### config.mk
export PLATFORM = asap7
export DESIGN_NAME = array_sort_check_param
export DESIGN_NICKNAME = d
export VERILOG_FILES = /design/src/rtl/array_sort_check_param.sv
export SDC_FILE = /design/constraint.sdc
export NUM_CORES = 1
export LEC_CHECK = 0
export BUFFER_PORTS_ARGS = -buffer_cell BUFx2_ASAP7_75t_R
export CORE_UTILIZATION = 35
export CORNER = WC
export CTS_BUF_LIST = BUFx16f_ASAP7_75t_R
export DETAILED_ROUTE_END_ITERATION = 8
export PLACE_DENSITY = 0.59
export SKIP_LAST_GASP = 1
export SYNTH_ARGS = -nofsm -noshare
export SYNTH_HDL_FRONTEND = slang
export SYNTH_SLANG_ARGS = --single-unit
export TNS_END_PERCENT = 5
### constraint.sdc
# times in ps, capacitances in fF
create_clock -name clock_i -period 820 [get_ports clock_i]
set_clock_uncertainty 20 [all_clocks]
set_input_delay 82 -clock clock_i [delete_from_list [all_inputs] [get_ports clock_i]]
set_output_delay 82 -clock clock_i [all_outputs]
set_load 1 [all_outputs]
### src/rtl/array_sort_check_param.sv
`default_nettype none
// ============================================================================
// Module  : array_sort_check_param
// Purpose : Streams an array from a synchronous-read RAM port and checks that
//           every adjacent pair (i-1, i) obeys the requested order.
//           Order is ascending or descending, strict or non-strict, and the
//           elements are compared signed or unsigned. Reports sorted/unsorted
//           and the index of the first inversion.
// Optional: define ARRAY_SORT_CHECK_COUNT_EN to add the inv_count_o port. The
//           scan then always runs to the last element and counts every
//           inversion (saturating at 2^ADDR_WIDTH). Without it the scan stops
//           right after the first inversion.
// Ports   : clock_i       - clock, rising edge active
//           reset_ni      - asynchronous active-low reset
//           go_i          - start request (accepted in IDLE or DONE)
//           length_i      - element count, clamped to 2^ADDR_WIDTH
//           descending_i  - 0 ascending, 1 descending
//           strict_i      - 1 treats equal neighbours as an inversion
//           signed_cmp_i  - 1 compares as two's complement
//           rd_en_o/rd_addr_o/rd_data_i - RAM port, data one cycle after read
//           busy_o        - check in progress
//           done_o        - result valid, held until next accepted go
//           sorted_o      - no inversion found (valid with done_o)
//           inv_index_o   - index i of first inversion pair (i-1, i)
//           inv_count_o   - number of inversion pairs (optional)
// Revision: 1.0 - initial release
// ============================================================================
module array_sort_check_param #(
    parameter int DATA_WIDTH = 32,
    parameter int ADDR_WIDTH = 8
) (
    input  logic                  clock_i,
    input  logic                  reset_ni,
    input  logic                  go_i,
    input  logic [ADDR_WIDTH:0]   length_i,
    input  logic                  descending_i,
    input  logic                  strict_i,
    input  logic                  signed_cmp_i,
    output logic                  rd_en_o,
    output logic [ADDR_WIDTH-1:0] rd_addr_o,
    input  logic [DATA_WIDTH-1:0] rd_data_i,
    output logic                  busy_o,
    output logic                  done_o,
    output logic                  sorted_o,
`ifdef ARRAY_SORT_CHECK_COUNT_EN
    output logic [ADDR_WIDTH:0]   inv_count_o,
`endif
    output logic [ADDR_WIDTH-1:0] inv_index_o
);

    localparam logic [2:0] S_IDLE  = 3'd0;
    localparam logic [2:0] S_PRIME = 3'd1;
    localparam logic [2:0] S_LOAD  = 3'd2;
    localparam logic [2:0] S_SCAN  = 3'd3;
    localparam logic [2:0] S_DONE  = 3'd4;

    localparam logic [ADDR_WIDTH:0] MAX_LEN = {1'b1, {ADDR_WIDTH{1'b0}}};
    localparam logic [ADDR_WIDTH:0] TWO     = (ADDR_WIDTH+1)'(2);
    localparam logic [ADDR_WIDTH:0] ONE     = (ADDR_WIDTH+1)'(1);

    logic [2:0]            state_q, state_d;
    logic [ADDR_WIDTH:0]   len_q;
    logic                  desc_q, strict_q, signed_q;
    logic [ADDR_WIDTH:0]   idx_q;
    logic [DATA_WIDTH-1:0] prev_q;
    logic                  found_q;
    logic [ADDR_WIDTH-1:0] inv_index_q;

    logic                  w_accept;
    logic [ADDR_WIDTH:0]   w_len_clamp;
    logic                  w_short;
    logic [ADDR_WIDTH:0]   w_next_idx;
    logic                  w_last;
    logic                  w_gt, w_eq, w_lt, w_inv;

    assign w_accept    = ((state_q == S_IDLE) || (state_q == S_DONE)) && go_i;
    assign w_len_clamp = (length_i > MAX_LEN) ? MAX_LEN : length_i;
    assign w_short     = (len_q < TWO);
    // idx_q is one bit wider than an address so i+1 == 2^ADDR_WIDTH is
    // representable and the final-element test never wraps.
    assign w_next_idx  = idx_q + ONE;
    assign w_last      = (w_next_idx >= len_q);

    // Compare prev (element i-1) against cur (rd_data_i, element i).
    assign w_gt = signed_q ? ($signed(prev_q) > $signed(rd_data_i))
                           : (prev_q > rd_data_i);
    assign w_eq = (prev_q == rd_data_i);
    assign w_lt = !w_gt && !w_eq;
    assign w_inv = desc_q ? (strict_q ? (w_lt || w_eq) : w_lt)
                          : (strict_q ? (w_gt || w_eq) : w_gt);

    // ------------------------------------------------------------------
    // State register
    // ------------------------------------------------------------------
    always_ff @(posedge clock_i or negedge reset_ni) begin
        if (!reset_ni) begin
            state_q <= S_IDLE;
        end else begin
            state_q <= state_d;
        end
    end

    // ------------------------------------------------------------------
    // Next-state logic
    // ------------------------------------------------------------------
    always_comb begin
        state_d = state_q;
        case (state_q)
            S_IDLE:  if (w_accept) state_d = S_PRIME;
            // Short arrays pass through PRIME without reading, so done
            // rises exactly one edge after acceptance.
            S_PRIME: state_d = w_short ? S_DONE : S_LOAD;
            S_LOAD:  state_d = S_SCAN;
            S_SCAN: begin
`ifdef ARRAY_SORT_CHECK_COUNT_EN
                if (w_last) state_d = S_DONE;
`else
                if (w_last || w_inv) state_d = S_DONE;
`endif
            end
            S_DONE:  if (w_accept) state_d = S_PRIME;
            default: state_d = S_IDLE;
        endcase
    end

    // ------------------------------------------------------------------
    // Output logic
    // ------------------------------------------------------------------
    always_comb begin
        rd_en_o   = 1'b0;
        rd_addr_o = '0;
        busy_o    = 1'b0;
        done_o    = 1'b0;
        sorted_o  = 1'b0;
        case (state_q)
            S_PRIME: begin
                busy_o    = 1'b1;
                rd_en_o   = !w_short;
            end
            S_LOAD: begin
                busy_o    = 1'b1;
                rd_en_o   = 1'b1;
                rd_addr_o = ADDR_WIDTH'(1);
            end
            S_SCAN: begin
                busy_o    = 1'b1;
                rd_en_o   = !w_last;
                // Drive the address only with a real read so it never
                // reaches or wraps past the latched length.
                rd_addr_o = w_last ? '0 : w_next_idx[ADDR_WIDTH-1:0];
            end
            S_DONE: begin
                done_o    = 1'b1;
                sorted_o  = !found_q;
            end
            default: ;
        endcase
    end

    assign inv_index_o = inv_index_q;

    // ------------------------------------------------------------------
    // Datapath: latched configuration, element pipeline, result capture
    // ------------------------------------------------------------------
    always_ff @(posedge clock_i or negedge reset_ni) begin
        if (!reset_ni) begin
            len_q       <= '0;
            desc_q      <= 1'b0;
            strict_q    <= 1'b0;
            signed_q    <= 1'b0;
            idx_q       <= '0;
            prev_q      <= '0;
            found_q     <= 1'b0;
            inv_index_q <= '0;
        end else if (w_accept) begin
            len_q       <= w_len_clamp;
            desc_q      <= descending_i;
            strict_q    <= strict_i;
            signed_q    <= signed_cmp_i;
            idx_q       <= '0;
            found_q     <= 1'b0;
            inv_index_q <= '0;
        end else if (state_q == S_LOAD) begin
            prev_q <= rd_data_i;
            idx_q  <= ONE;
        end else if (state_q == S_SCAN) begin
            prev_q <= rd_data_i;
            idx_q  <= w_next_idx;
            if (w_inv && !found_q) begin
                found_q     <= 1'b1;
                inv_index_q <= idx_q[ADDR_WIDTH-1:0];
            end
        end
    end

`ifdef ARRAY_SORT_CHECK_COUNT_EN
    logic [ADDR_WIDTH:0] inv_count_q;

    always_ff @(posedge clock_i or negedge reset_ni) begin
        if (!reset_ni) begin
            inv_count_q <= '0;
        end else if (w_accept) begin
            inv_count_q <= '0;
        end else if ((state_q == S_SCAN) && w_inv && (inv_count_q != MAX_LEN)) begin
            inv_count_q <= inv_count_q + ONE;
        end
    end

    assign inv_count_o = inv_count_q;
`endif

endmodule
`default_nettype wire

* Word-level counts from Yosys, hierarchy flattened
Index checks and enable logic that the tools add are counted.
** Word-level totals
- Register bits after elaboration :: 65
- Bits of input ports :: 47
- Output and inout port bits :: 20
- Logic and storage cells :: 74
** Cells by class
- $add $sub $neg :: 1
- Order comparisons :: 5
- Equal/unequal tests :: 8
- Muxes and demuxes :: 28
- Bitwise operators :: 1
- Reductions and logical operators :: 22
** Operators with widths (count)
- 32-bit greater-than comparator :: 2
- 32-bit 2-to-1 mux :: 2
- 8-bit 2-to-1 mux :: 5
- 9-bit 2-to-1 mux :: 4
- 32-bit equality test :: 1
- 8-bit case mux with 2 select lines :: 1
- 3-bit case mux with 4 select lines :: 1
- 1-bit 2-to-1 mux :: 11
- 9-bit by 1-bit adder with 9-bit output (second input constant) :: 1
- 9-bit >= comparator :: 1
- 9-bit greater-than comparator (second input constant) :: 1
- 9-bit by 2-bit less-than comparator with 1-bit output (second input constant) :: 1
- 3-bit 2-to-1 mux :: 3
- 3-bit by 2-bit equality test with 1-bit output (second input constant) :: 2
- 2-bit nonzero test :: 3
- 1-bit zero test :: 5
- 1-bit logical OR :: 4
- 2-bit != test (second input constant) :: 2
- 2-bit AND reduction :: 2
- 3-bit by 1-bit equality test with 1-bit output (second input constant) :: 1
- 3-bit equality test (second input constant) :: 1
- 1-bit logical AND :: 3
- 3-bit zero test :: 1
- 1-bit case mux with 3 select lines :: 1
- 6 further kinds :: 6

* Logic depth before layout (Yosys ltp)
Gate-level depths: netlist of run 1.
- Depth in word-level cells :: 12
- Mapped depth :: 11
- Gate-level depth less buffers :: 8

* Worst setup path before layout of run 1
Ideal clock, no wire load.
- Path kind :: reg-to-output
- Start point :: register idx_q[4]
- End point :: output rd_addr_o[0]
- Arrival time :: 631.0 ps
- Required time :: 718.0 ps
- Slack :: 87.0 ps
- Cell stages (with the launch flop) :: 11
- Buffers on the path :: 2
- Path through :: DFFASRHQNx1 -> OR5x1 -> BUFx3 -> OR3x1 -> XNOR2x1 -> OA21x2 -> OA211x2 -> OR5x1 -> INVx1 -> AO32x1 -> BUFx2
** On the way
- Cells in the longest elaborated chain, start to end :: 4
** Ends and longest elaborated chain
- start, declared :: line 64 : logic [ADDR_WIDTH:0] idx_q;
- start signal, assigned :: line 188 : idx_q <= w_next_idx;
- 9-bit by 1-bit adder with 9-bit output :: line 81 : assign w_next_idx = idx_q + ONE;
- 9-bit >= comparator :: line 82 : assign w_last = (w_next_idx >= len_q);
- 8-bit 2-to-1 mux :: line 150 : rd_addr_o = w_last ? '0 : w_next_idx[ADDR_WIDTH-1:0];
- 8-bit case mux with 2 select lines :: line 135 : case (state_q)
- end, declared :: line 40 : output logic [ADDR_WIDTH-1:0] rd_addr_o,
Every way passes these cells.

* Worst setup path after layout of run 1
- Start point :: register idx_q[3]
- End point :: output rd_addr_o[0]
The elaborated chain is that of the path after synthesis.

==> results of run 1 <==
==> power groups by stage <==
stage	logic (mW)	registers, mW	clock network, mW
6_report	0.215	0.139	0.0941
5_1_grt	0.227	0.142	0.0983
3_3_place_gp	0.212	0.139	0
4_1_cts	0.215	0.139	0.0957
3_5_place_dp	0.214	0.140	0
2_1_floorplan	0.195	0.136	0
==> kinds of logic (layout without fill, tap and decap cells) <==
family / Yosys count / after routing / synth area share
and+or+nand+nor: 161 / 161 / 0.242
AOI/OAI and AO/OA: 122 / 122 / 0.211
DFF: 65 / 65 / 0.404
buffers and inverters: 57 / 121 / 0.0552
xor gates and xnor gates: 28 / 28 / 0.0741
adders and majority gates: 6 / 6 / 0.0129
other: 1 / 65 / 0.000717
==> per-layer routing <==
| layer | GRT usage | wire (µm) | vias to the layer above |
|---|---|---|---|
| M1 | - | - | 1715 |
| M2 | 0.146 | 482 | 2492 |
| M3 | 0.129 | 585 | 229 |
| M4 | 0.0246 | 100 | 39 |
| M5 | 0.0216 | 41 | 0 |
| M6 | 0 | 0 | 0 |
| M7 | 0 | 0 | - |
==> final timing paths <==
| kind | start | slack [ps] | cells past startpoint | endpoint |
|---|---|---|---|---|
| min reg2reg | found_q | 71 | 1 | found_q |
| max reg2reg | prev_q[31] | 157 | 8 | inv_index_o[0] |
| min | reset_ni | 26 | 1 | inv_index_o[6] |
| max | idx_q[3] | 25 | 9 | rd_addr_o[0] |
| min in group clock_i | length_i[8] | 31 | 2 | len_q[8] |
| max in group asynchronous | reset_ni | 559 | 2 | desc_q |
==> repair_timing <==
item | in CTS | in global routing
gates resized for setup | 0 | 2
hold buffers | 0 | 0
setup endpoints to repair | 0 | 6
==> worst max-delay path, stage by stage (launching register included) <==
cell,delay [ps]
DFFASRHQNx1,96
OR5x2,115
NOR2x1,46
XNOR2x2,69
OA21x2,39
OA211x2,52
OR5x1,101
INVx2,35
AO32x1,44
BUFx2,29
==> cell usage in the layout (no fill, tap or decap), types with 2 or more instances in the layout <==
cell type and instances:
INVx2 4, AND3x1 17, OR3x1 10, TIEHIx1 65, AOI21x1 4, OR4x1 8
NAND2x1 15, MAJx2 6, OAI22x1 5, DFFASRHQNx1 65, AOI22x1 2, XOR2x2 5
XNOR2x1 2, OA21x2 8, OA211x2 5, AND2x2 26, AND4x1 11, OA22x2 10
AO221x1 3, OR2x2 12, AO21x1 67, OR5x1 5, XNOR2x2 21, OAI21x1 6
INVx3 2, INVx1 32, BUFx2 71, BUFx16f 9, AO32x1 8, AND5x1 4
NOR2x1 51
==> state kept, by name (all words and copies together) (netlist names) <==
| register | flops |
|---|---|
| len_q | 9 |
| idx_q | 9 |
| inv_index_o | 8 |
| prev_q | 32 |
| state_q | 3 |
| desc_q | 1 |
| found_q | 1 |
| signed_q | 1 |
| strict_q | 1 |
==> cell usage after synthesis, types with 2 or more instances <==
cell	number
AO221x1	3
AND2x2	26
OA21x2	8
MAJx2	6
AO21x1	67
XNOR2x2	21
AND3x1	17
XOR2x2	5
BUFx3	2
OR5x1	6
DFFASRHQNx1	65
AND4x1	11
XNOR2x1	2
OR4x1	8
OR3x1	10
OA211x2	5
OA22x2	10
OR2x2	12
AND5x1	4
AO32x1	8
NOR2x1	51
NAND2x1	15
AOI22x1	2
OAI22x1	5
AOI21x1	4
BUFx2	21
OAI21x1	6
INVx1	32
==> final cells by class <==
| type | count | area [µm²] | area share |
|---|---|---|---|
| Inverter | 32 | 1.41 | 0.0193 |
| Clock buffer | 9 | 2.89 | 0.0393 |
| Multi-Input combinational cell | 317 | 32.9 | 0.449 |
| Tie cell | 65 | 2.84 | 0.0388 |
| Timing Repair Buffer | 73 | 5.38 | 0.0733 |
| Tap cell | 96 | 2.80 | 0.0382 |
| Sequential cell | 65 | 24.6 | 0.336 |
| Clock inverter | 7 | 0.467 | 0.00636 |
==> run summary, run 1 <==
Hold Fails Final Rpt = 0
num rows = 48
pre-CTS setup slack = 73.0 ps
Synth Flop Type = DFFASRHQNx1
Mapped Avg Cell Area = 0.139 µm²
design area = 73.4 µm²
I/O Pins = 67
starting density of the core = 0.359
chip width = 15.2 µm
Core Util, Final = 0.431
P per Cell Area = 6110 nW/µm²
worst-path maximum fanout = 8
vias in the first global route = 4169
Post-CTS Setup Bufs = 0
Antenna Cells = 0
Post-Layout Cell Count = 664
gr ovfl total = 0
# setup viols final = 0
Pwr Total = 0.448 mW
TNS Setup = 0 ps
Worst Max-Slew Pin Slew = 194 ps
Seq pwr share = 0.310
Post-DP Area = 70.0 µm²
vias per cell = 6.74
Layout Nets = 610
fin crit share = 0.969
Final Wtd Congestion = 0.595
Gate power share = 0.480
final max-slew violation count = 0
dpl hpwl = 923 µm
CTS Sinks = 65
Worst VDD drop = 1.91 mV
startpoint types = flop
Netlist cell types = 36
top cells by area, synth = DFFASRHQNx1 40%, AO21x1 9.6%, NOR2x1 7.3%, XNOR2x2 5.5%, AND2x2 3.7%
Max Freq = 1260 MHz
hold crit path type = in2async
Net Sw Frac = 0.377
register area share after synthesis = 0.404
internal power = 0.279 mW
reported max-cap violation count = 0
Cells after Synth = 440
Clock H-tree levels = 3
RSZ-0062 raised after global routing = no
vias = 4475
Worst Setup End Kind = output pin
fraction of layout cells with a size suffix above 1 = 0.324
first drt pass iteration count = 4
Clk network pwr share = 0.210
Cells after DPL = 648
WL/cell = 1.82 µm
final wirelength = 1210 µm
die area = 231 µm²
top-area cell type share of the netlist area = 0.404
DRC Markers = 0
# port buffers = 66
Setup CP Type = reg2out
core box area = 170 µm²
crit path DAT = 693 ps
maximum root-to-sink buffer count = 2
root buffer cell = BUFx16f
1st-iter DRT viols = 88
post-synthesis register bit count = 65
CTS tree = done
NetSw = 0.169 mW
leading area contributor after synthesis = DFFASRHQNx1
global-route wire length before repair = 1970 µm
Synth-to-Final Area Change = 20.3%
hold slack = 26.2 ps
ys async rst share = 1.00
die height = 15.2 µm
slew margin rel. = 0.393
worst-skew pair later-pin latency = 67 ps
fillcell total = 874
largest net degree at the start of global routing = 45
outcome = finished, final reports clean
Ys Warns = 1
Critical Path RT = 718 ps
antenna-violating nets left = 0
worst setup margin = 25.5 ps
fin crit period = 795 ps
Leakage = 723 nW
synthesized area = 61.0 µm²
clock-pin slew on the worst setup and hold paths = 15 ps
cts bufs inserted = 9
gr usage total = 0.0658
No activity file was read; power rests on OpenSTA's default activity.
==> run 2, diff against run 1 <==
--- a/config.mk
+++ b/config.mk
@@ -8,9 +8,10 @@
 export BUFFER_PORTS_ARGS = -buffer_cell BUFx2_ASAP7_75t_R
 export CORE_UTILIZATION = 35
 export CORNER = WC
-export CTS_BUF_LIST = BUFx16f_ASAP7_75t_R
+export CTS_BUF_LIST = BUFx4_ASAP7_75t_R
 export DETAILED_ROUTE_END_ITERATION = 8
 export PLACE_DENSITY = 0.59
+export SKIP_CTS_REPAIR_TIMING = 1
 export SKIP_LAST_GASP = 1
 export SYNTH_ARGS = -nofsm -noshare
 export SYNTH_HDL_FRONTEND = slang
==> constraint.sdc (replaced) <==
# times in ps, capacitances in fF
create_clock -name clock_i -period 870 [get_ports clock_i]
set_clock_uncertainty 20 [all_clocks]
set_input_delay 87 -clock clock_i [delete_from_list [all_inputs] [get_ports clock_i]]
set_output_delay 87 -clock clock_i [all_outputs]
set_load 1 [all_outputs]
==> run 2 against run 1 <==
  * Via count is 0.38% lower
  * Total power down 16%
  * Final area fell by 1.7%
  * First-iteration DRC count increased by 36%
  * Die area did not move
  * Global-route usage about the same
  * Largest cell class unchanged
  * Largest power group unchanged
  * Critical endpoint unchanged
  * Clock power shrank 54%
  * Sequential share of layout area increased by 0.58 points
  * Utilization down 0.74 points
==> run summary, run 2 (same netlist as run 1, synthesis figures left out) <==
chip width = 15.2 µm
root buffer cell = BUFx4
reported max-cap violation count = 0
Antenna Cells = 0
dpl hpwl = 922 µm
die height = 15.2 µm
fillcell total = 878
Net Sw Frac = 0.406
Leakage = 685 nW
Worst VDD drop = 1.26 mV
hold-critical path endpoint = prev_q[9]
starting density of the core = 0.359
R2R Setup Slk = 174 ps
final wirelength = 1220 µm
Setup CP Type = reg2out
multi-input logic area = 32.9 µm²
FF-to-FF path depth = 9
first drt pass iteration count = 4
fin crit share = 0.950
final max-slew violation count = 0
most frequent cells in the layout = 80 x BUFx2, 67 x AO21x1, 65 x DFFASRHQNx1, 65 x TIEHIx1, 51 x NOR2x1
die area = 231 µm²
vias in the first global route = 4140
largest reg by FF count = prev_q
crit path DAT = 719 ps
Clock H-tree levels = 3
fin crit period = 826 ps
gr usage total = 0.0657
biggest regs = prev_q: 32 flops, idx_q: 9 flops, len_q: 9 flops
clock-pin slew on the worst setup and hold paths = 33 ps
Worst Setup End Kind = output pin
maximum root-to-sink buffer count = 2
Synth-to-Final Area Change = 18.3%
gr ovfl total = 0
internal power = 0.224 mW
hold crit path type = in2reg
vias = 4458
hold depth = 2
Final Wtd Congestion = 0.593
Gate power share = 0.540
worst-skew pair later-pin latency = 92 ps
hold slack = 7.96 ps
fraction of layout cells with a size suffix above 1 = 0.336
M4 routed WL = 104 µm
WL/cell = 1.81 µm
M2 WL = 490 µm
I/O Pins = 67
Hold Fails Final Rpt = 0
Worst Max-Slew Pin Slew = 228 ps
r2r endpoint = state_q[2]
most common cell after layout, fill and taps aside = BUFx2
startpoint types = flop
NetSw = 0.154 mW
worst-path maximum fanout = 8
register area = 24.6 µm²
Critical Path RT = 763 ps
Hold Crit Start = rd_data_i[9]
CTS Sinks = 65
CTS tree = done
Post-Layout Cell Count = 673
slew margin rel. = 0.286
Max Freq = 1210 MHz
RSZ-0062 raised after global routing = no
vias per cell = 6.62
cts bufs inserted = 9
largest net degree at the start of global routing = 40
DRC Markers = 0
Critical path origin = idx_q[4]
1st-iter DRT viols = 120
Layout Nets = 619
core box area = 170 µm²
# setup viols final = 0
num rows = 48
Cells after DPL = 646
M3 wire length = 573 µm
max reg flops = 32
# port buffers = 66
P per Cell Area = 5240 nW/µm²
global-route wire length before repair = 1950 µm
Clk network pwr share = 0.115
outcome = finished, final reports clean
reg2reg start = idx_q[2]
antenna-violating nets left = 0
Seq pwr share = 0.345
==> run 2: changes by cell type in the layout (fill, tap and decap cells not counted), sizes merged <==
| cell | delta |
|---|---|
| INV | -1 |
| BUF | +10 |
==> run 2: stage by stage <==
step	power (mW)	area (µm²)	setup slack (ps)	TNS [ps]	utilization
after global placement	0.331	69.8	98.7	0	0.411
after floorplan	0.311	63.8	132	0	-
after detailed placement	0.334	69.8	90.4	0	0.411
after global routing	0.396	72.1	18.8	0	0.424
final	0.378	72.1	43.9	0	0.424
after CTS	0.378	71.3	-16.7	-52.9	0.419
==> run 2: how the worst max path moves through the flow <==
stage,cells past startpoint,slack [ps],end
3_5_place_dp,9,90,rd_addr_o[0]
3_3_place_gp,9,99,rd_addr_o[0]
4_1_cts,9,-17,rd_addr_o[0]
5_1_grt,9,19,rd_addr_o[0]
6_report,9,44,rd_addr_o[0]
2_1_floorplan,10,132,rd_addr_o[0]
==> run 2: routing by layer <==
metal  vias to the layer above  part of all wire  GRT usage
M2                        2435              0.40      0.149
M5                           0             0.043     0.0263
M7                           -                 0          0
M1                        1734                 -          -
M4                          47             0.085     0.0223
M3                         242              0.47      0.124
M6                           0                 0          0
==> run 2: worst max-delay path, cell delays in order (launching register included) <==
cell	delay [ps]
DFFASRHQNx1	118
OR5x2	116
NOR2x1	46
XNOR2x2	68
OA21x2	39
OA211x2	53
OR5x1	85
INVx2	29
AO32x1	42
BUFx2	29
==> run 2: final cells by class <==
type                    instances  share of cell area
multi-input cells             317               0.457
flip-flops and latches         65               0.342
repair buffers                 82              0.0837
tie cells                      65              0.0394
well taps                      96              0.0388
inverters                      32              0.0196
clock buffers                  10              0.0142
clock inverters                 6             0.00586
==> run 2: power groups by stage <==
stage / Combinational (mW) / Sequential [mW] / Clock, mW
after detailed placement: 0.202 / 0.132 / 0
after global routing: 0.215 / 0.133 / 0.0473
after CTS: 0.202 / 0.131 / 0.0451
after floorplan: 0.183 / 0.128 / 0
final: 0.204 / 0.130 / 0.0436
after global placement: 0.200 / 0.132 / 0
==> run 3, diff against run 2 <==
--- a/config.mk
+++ b/config.mk
@@ -5,6 +5,7 @@
 export SDC_FILE = /design/constraint.sdc
 export NUM_CORES = 1
 export LEC_CHECK = 0
+export ABC_AREA = 1
 export BUFFER_PORTS_ARGS = -buffer_cell BUFx2_ASAP7_75t_R
 export CORE_UTILIZATION = 35
 export CORNER = WC
==> run 3 against run 2 <==
  * Synthesized area up 6.6%
  * Count of clock-buffer cells in the layout down 1
  * Critical path depth rose by 3
  * Utilization shrank 0.093 points
  * Critical endpoint is now rd_addr_o[2]
  * Largest power group unchanged
  * Highest routed layer unchanged
==> run summary, run 3 <==
outcome = finished, final reports clean
Worst Setup End Kind = output pin
final wirelength = 1160 µm
slew margin rel. = 0.363
Clock H-tree levels = 3
Worst Max-Slew Pin Slew = 204 ps
fraction of layout cells with a size suffix above 1 = 0.307
reg2reg start = idx_q[0]
final max-slew violation count = 0
CTS Sinks = 65
top cells by area, synth = DFFASRHQNx1 38%, NOR2x1 11%, XNOR2x2 6.2%, AOI21x1 5.7%, AO21x1 5.7%
Core Util, Final = 0.423
Critical Path RT = 763 ps
cell-by-cell trace of the critical path = NOR2x2 -> NAND3x2 -> NOR2x2 -> NAND3x2 -> NAND2x2 -> NAND2x2 -> INVx1 -> OAI21x1 -> NOR2x1 -> OAI21x1 -> NOR2x1 -> BUFx2
Setup CP Type = reg2out
synthesized area = 65.0 µm²
multi-input logic area = 36.6 µm²
TNS Setup = 0 ps
P per Cell Area = 5130 nW/µm²
ys async rst share = 1.00
core box area = 183 µm²
starting density of the core = 0.355
# setup viols final = 0
vias in the first global route = 4201
startpoint types = flop
global-route wire length before repair = 1910 µm
leading area contributor after synthesis = DFFASRHQNx1
Netlist cell types = 29
gr ovfl total = 0
hold depth = 2
CTS tree = done
biggest regs = prev_q: 32 flops, idx_q: 9 flops, len_q: 9 flops
Mapped Avg Cell Area = 0.137 µm²
vias per cell = 5.99
CP max stage delay = 148 ps
fin crit period = 786 ps
Final Wtd Congestion = 0.564
crit path DAT = 679 ps
Hold Crit Start = rd_data_i[14]
top-area cell type share of the netlist area = 0.379
largest reg by FF count = prev_q
Hold Fails Final Rpt = 0
Synth-to-Final Area Change = 19.1%
Synth Flop Type = DFFASRHQNx1
DRC Markers = 0
hold crit path type = in2reg
Antenna Cells = 0
maximum root-to-sink buffer count = 2
antenna-violating nets left = 0
fillcell total = 936
fin crit share = 0.903
worst-skew pair later-pin latency = 93 ps
reported max-cap violation count = 0
RSZ-0062 raised after global routing = no
first drt pass iteration count = 3
WL/cell = 1.60 µm
FF-to-FF path depth = 11
num rows = 50
Max Freq = 1270 MHz
most common cell in the netlist = NOR2x1
slowest stage cell, crit path = DFFASRHQNx1
hold-critical path endpoint = prev_q[14]
register area = 24.6 µm²
# port buffers = 66
synth cell count leaders = 83 x NOR2x1, 65 x DFFASRHQNx1, 50 x INVx1, 42 x AO21x1, 37 x NAND2x1
1st-iter DRT viols = 104
die area = 244 µm²
Worst VDD drop = 1.81 mV
gr usage total = 0.0606
post-synthesis register bit count = 65
die height = 15.6 µm
largest net degree at the start of global routing = 66
chip width = 15.6 µm
worst-path maximum fanout = 9
Ys Warns = 1
clock-pin slew on the worst setup and hold paths = 35 ps
r2r endpoint = state_q[2]
Layout Nets = 668
Cells after Synth = 474
root buffer cell = BUFx4
max reg flops = 32
R2R Setup Slk = 247 ps
most frequent cells in the layout = 87 x BUFx2, 83 x NOR2x1, 65 x DFFASRHQNx1, 65 x TIEHIx1, 50 x INVx1
I/O Pins = 67
Leakage = 713 nW
cts bufs inserted = 9
dpl hpwl = 924 µm
most common cell after layout, fill and taps aside = BUFx2
register area share after synthesis = 0.379
vias = 4348
[run 3: metal layers]
| metal | global-route usage | wire, µm |
|---|---|---|
| M2 | 0.126 | 443 |
| M3 | 0.122 | 589 |
| M4 | 0.0253 | 85 |
| M5 | 0.0233 | 42 |
| M6 | 0 | 0 |
| M7 | 0 | 0 |
[run 3: report_power, final]
group,switching (mW),leakage [nW],internal (mW)
Clock,0.0277,23.7,0.0175
Combinational,0.112,546,0.104
Sequential,0.0342,143,0.101
[run 3: kinds of logic (layout without fill, tap and decap cells)]
family,after synthesis,in the layout,share of synthesized area
flops,65,65,0.379
buf+inv,70,158,0.0565
xor+xnor,33,33,0.0814
simple gates,177,177,0.269
compound gates,128,128,0.213
other cells,1,65,0.000673
[run 3: per-stage QoR]
stage	hold slack [ps]	power, mW	instance area (µm²)	setup slack [ps]	cells
2_1_floorplan	38.8	0.326	67.8	278	538
3_3_place_gp	63.0	0.351	74.4	200	689
3_5_place_dp	64.2	0.354	74.4	184	689
4_1_cts	-6.07	0.399	75.9	75.5	705
5_1_grt	0.0312	0.416	77.4	39.9	726
6_report	6.48	0.397	77.4	84.1	726
[run 3: layout make-up]
type / instances / share of cell area
well taps: 100 / 0.0377
tie cells: 65 / 0.0367
multi-input cells: 338 / 0.473
repair buffers: 89 / 0.0846
inverters: 53 / 0.0305
clock inverters: 7 / 0.00734
clock buffers: 9 / 0.0119
flip-flops and latches: 65 / 0.318
[run 3: how the worst max path moves through the flow]
stage | slack [ps] | start | endpoint | cells past startpoint
final | 84 | idx_q[0] | rd_addr_o[2] | 12
after floorplan | 278 | idx_q[1] | rd_en_o | 9
after global placement | 200 | idx_q[0] | rd_addr_o[6] | 12
after CTS | 75 | idx_q[0] | rd_addr_o[2] | 12
after detailed placement | 184 | idx_q[0] | rd_addr_o[2] | 12
after global routing | 40 | idx_q[0] | rd_addr_o[2] | 12
[run 3: critical path, delay by kind of cell, from the launching register on]
kind / cells / cell delay, ps
compound gates: 2 / 99
buf+inv: 2 / 59
flops: 1 / 148
simple gates: 8 / 276
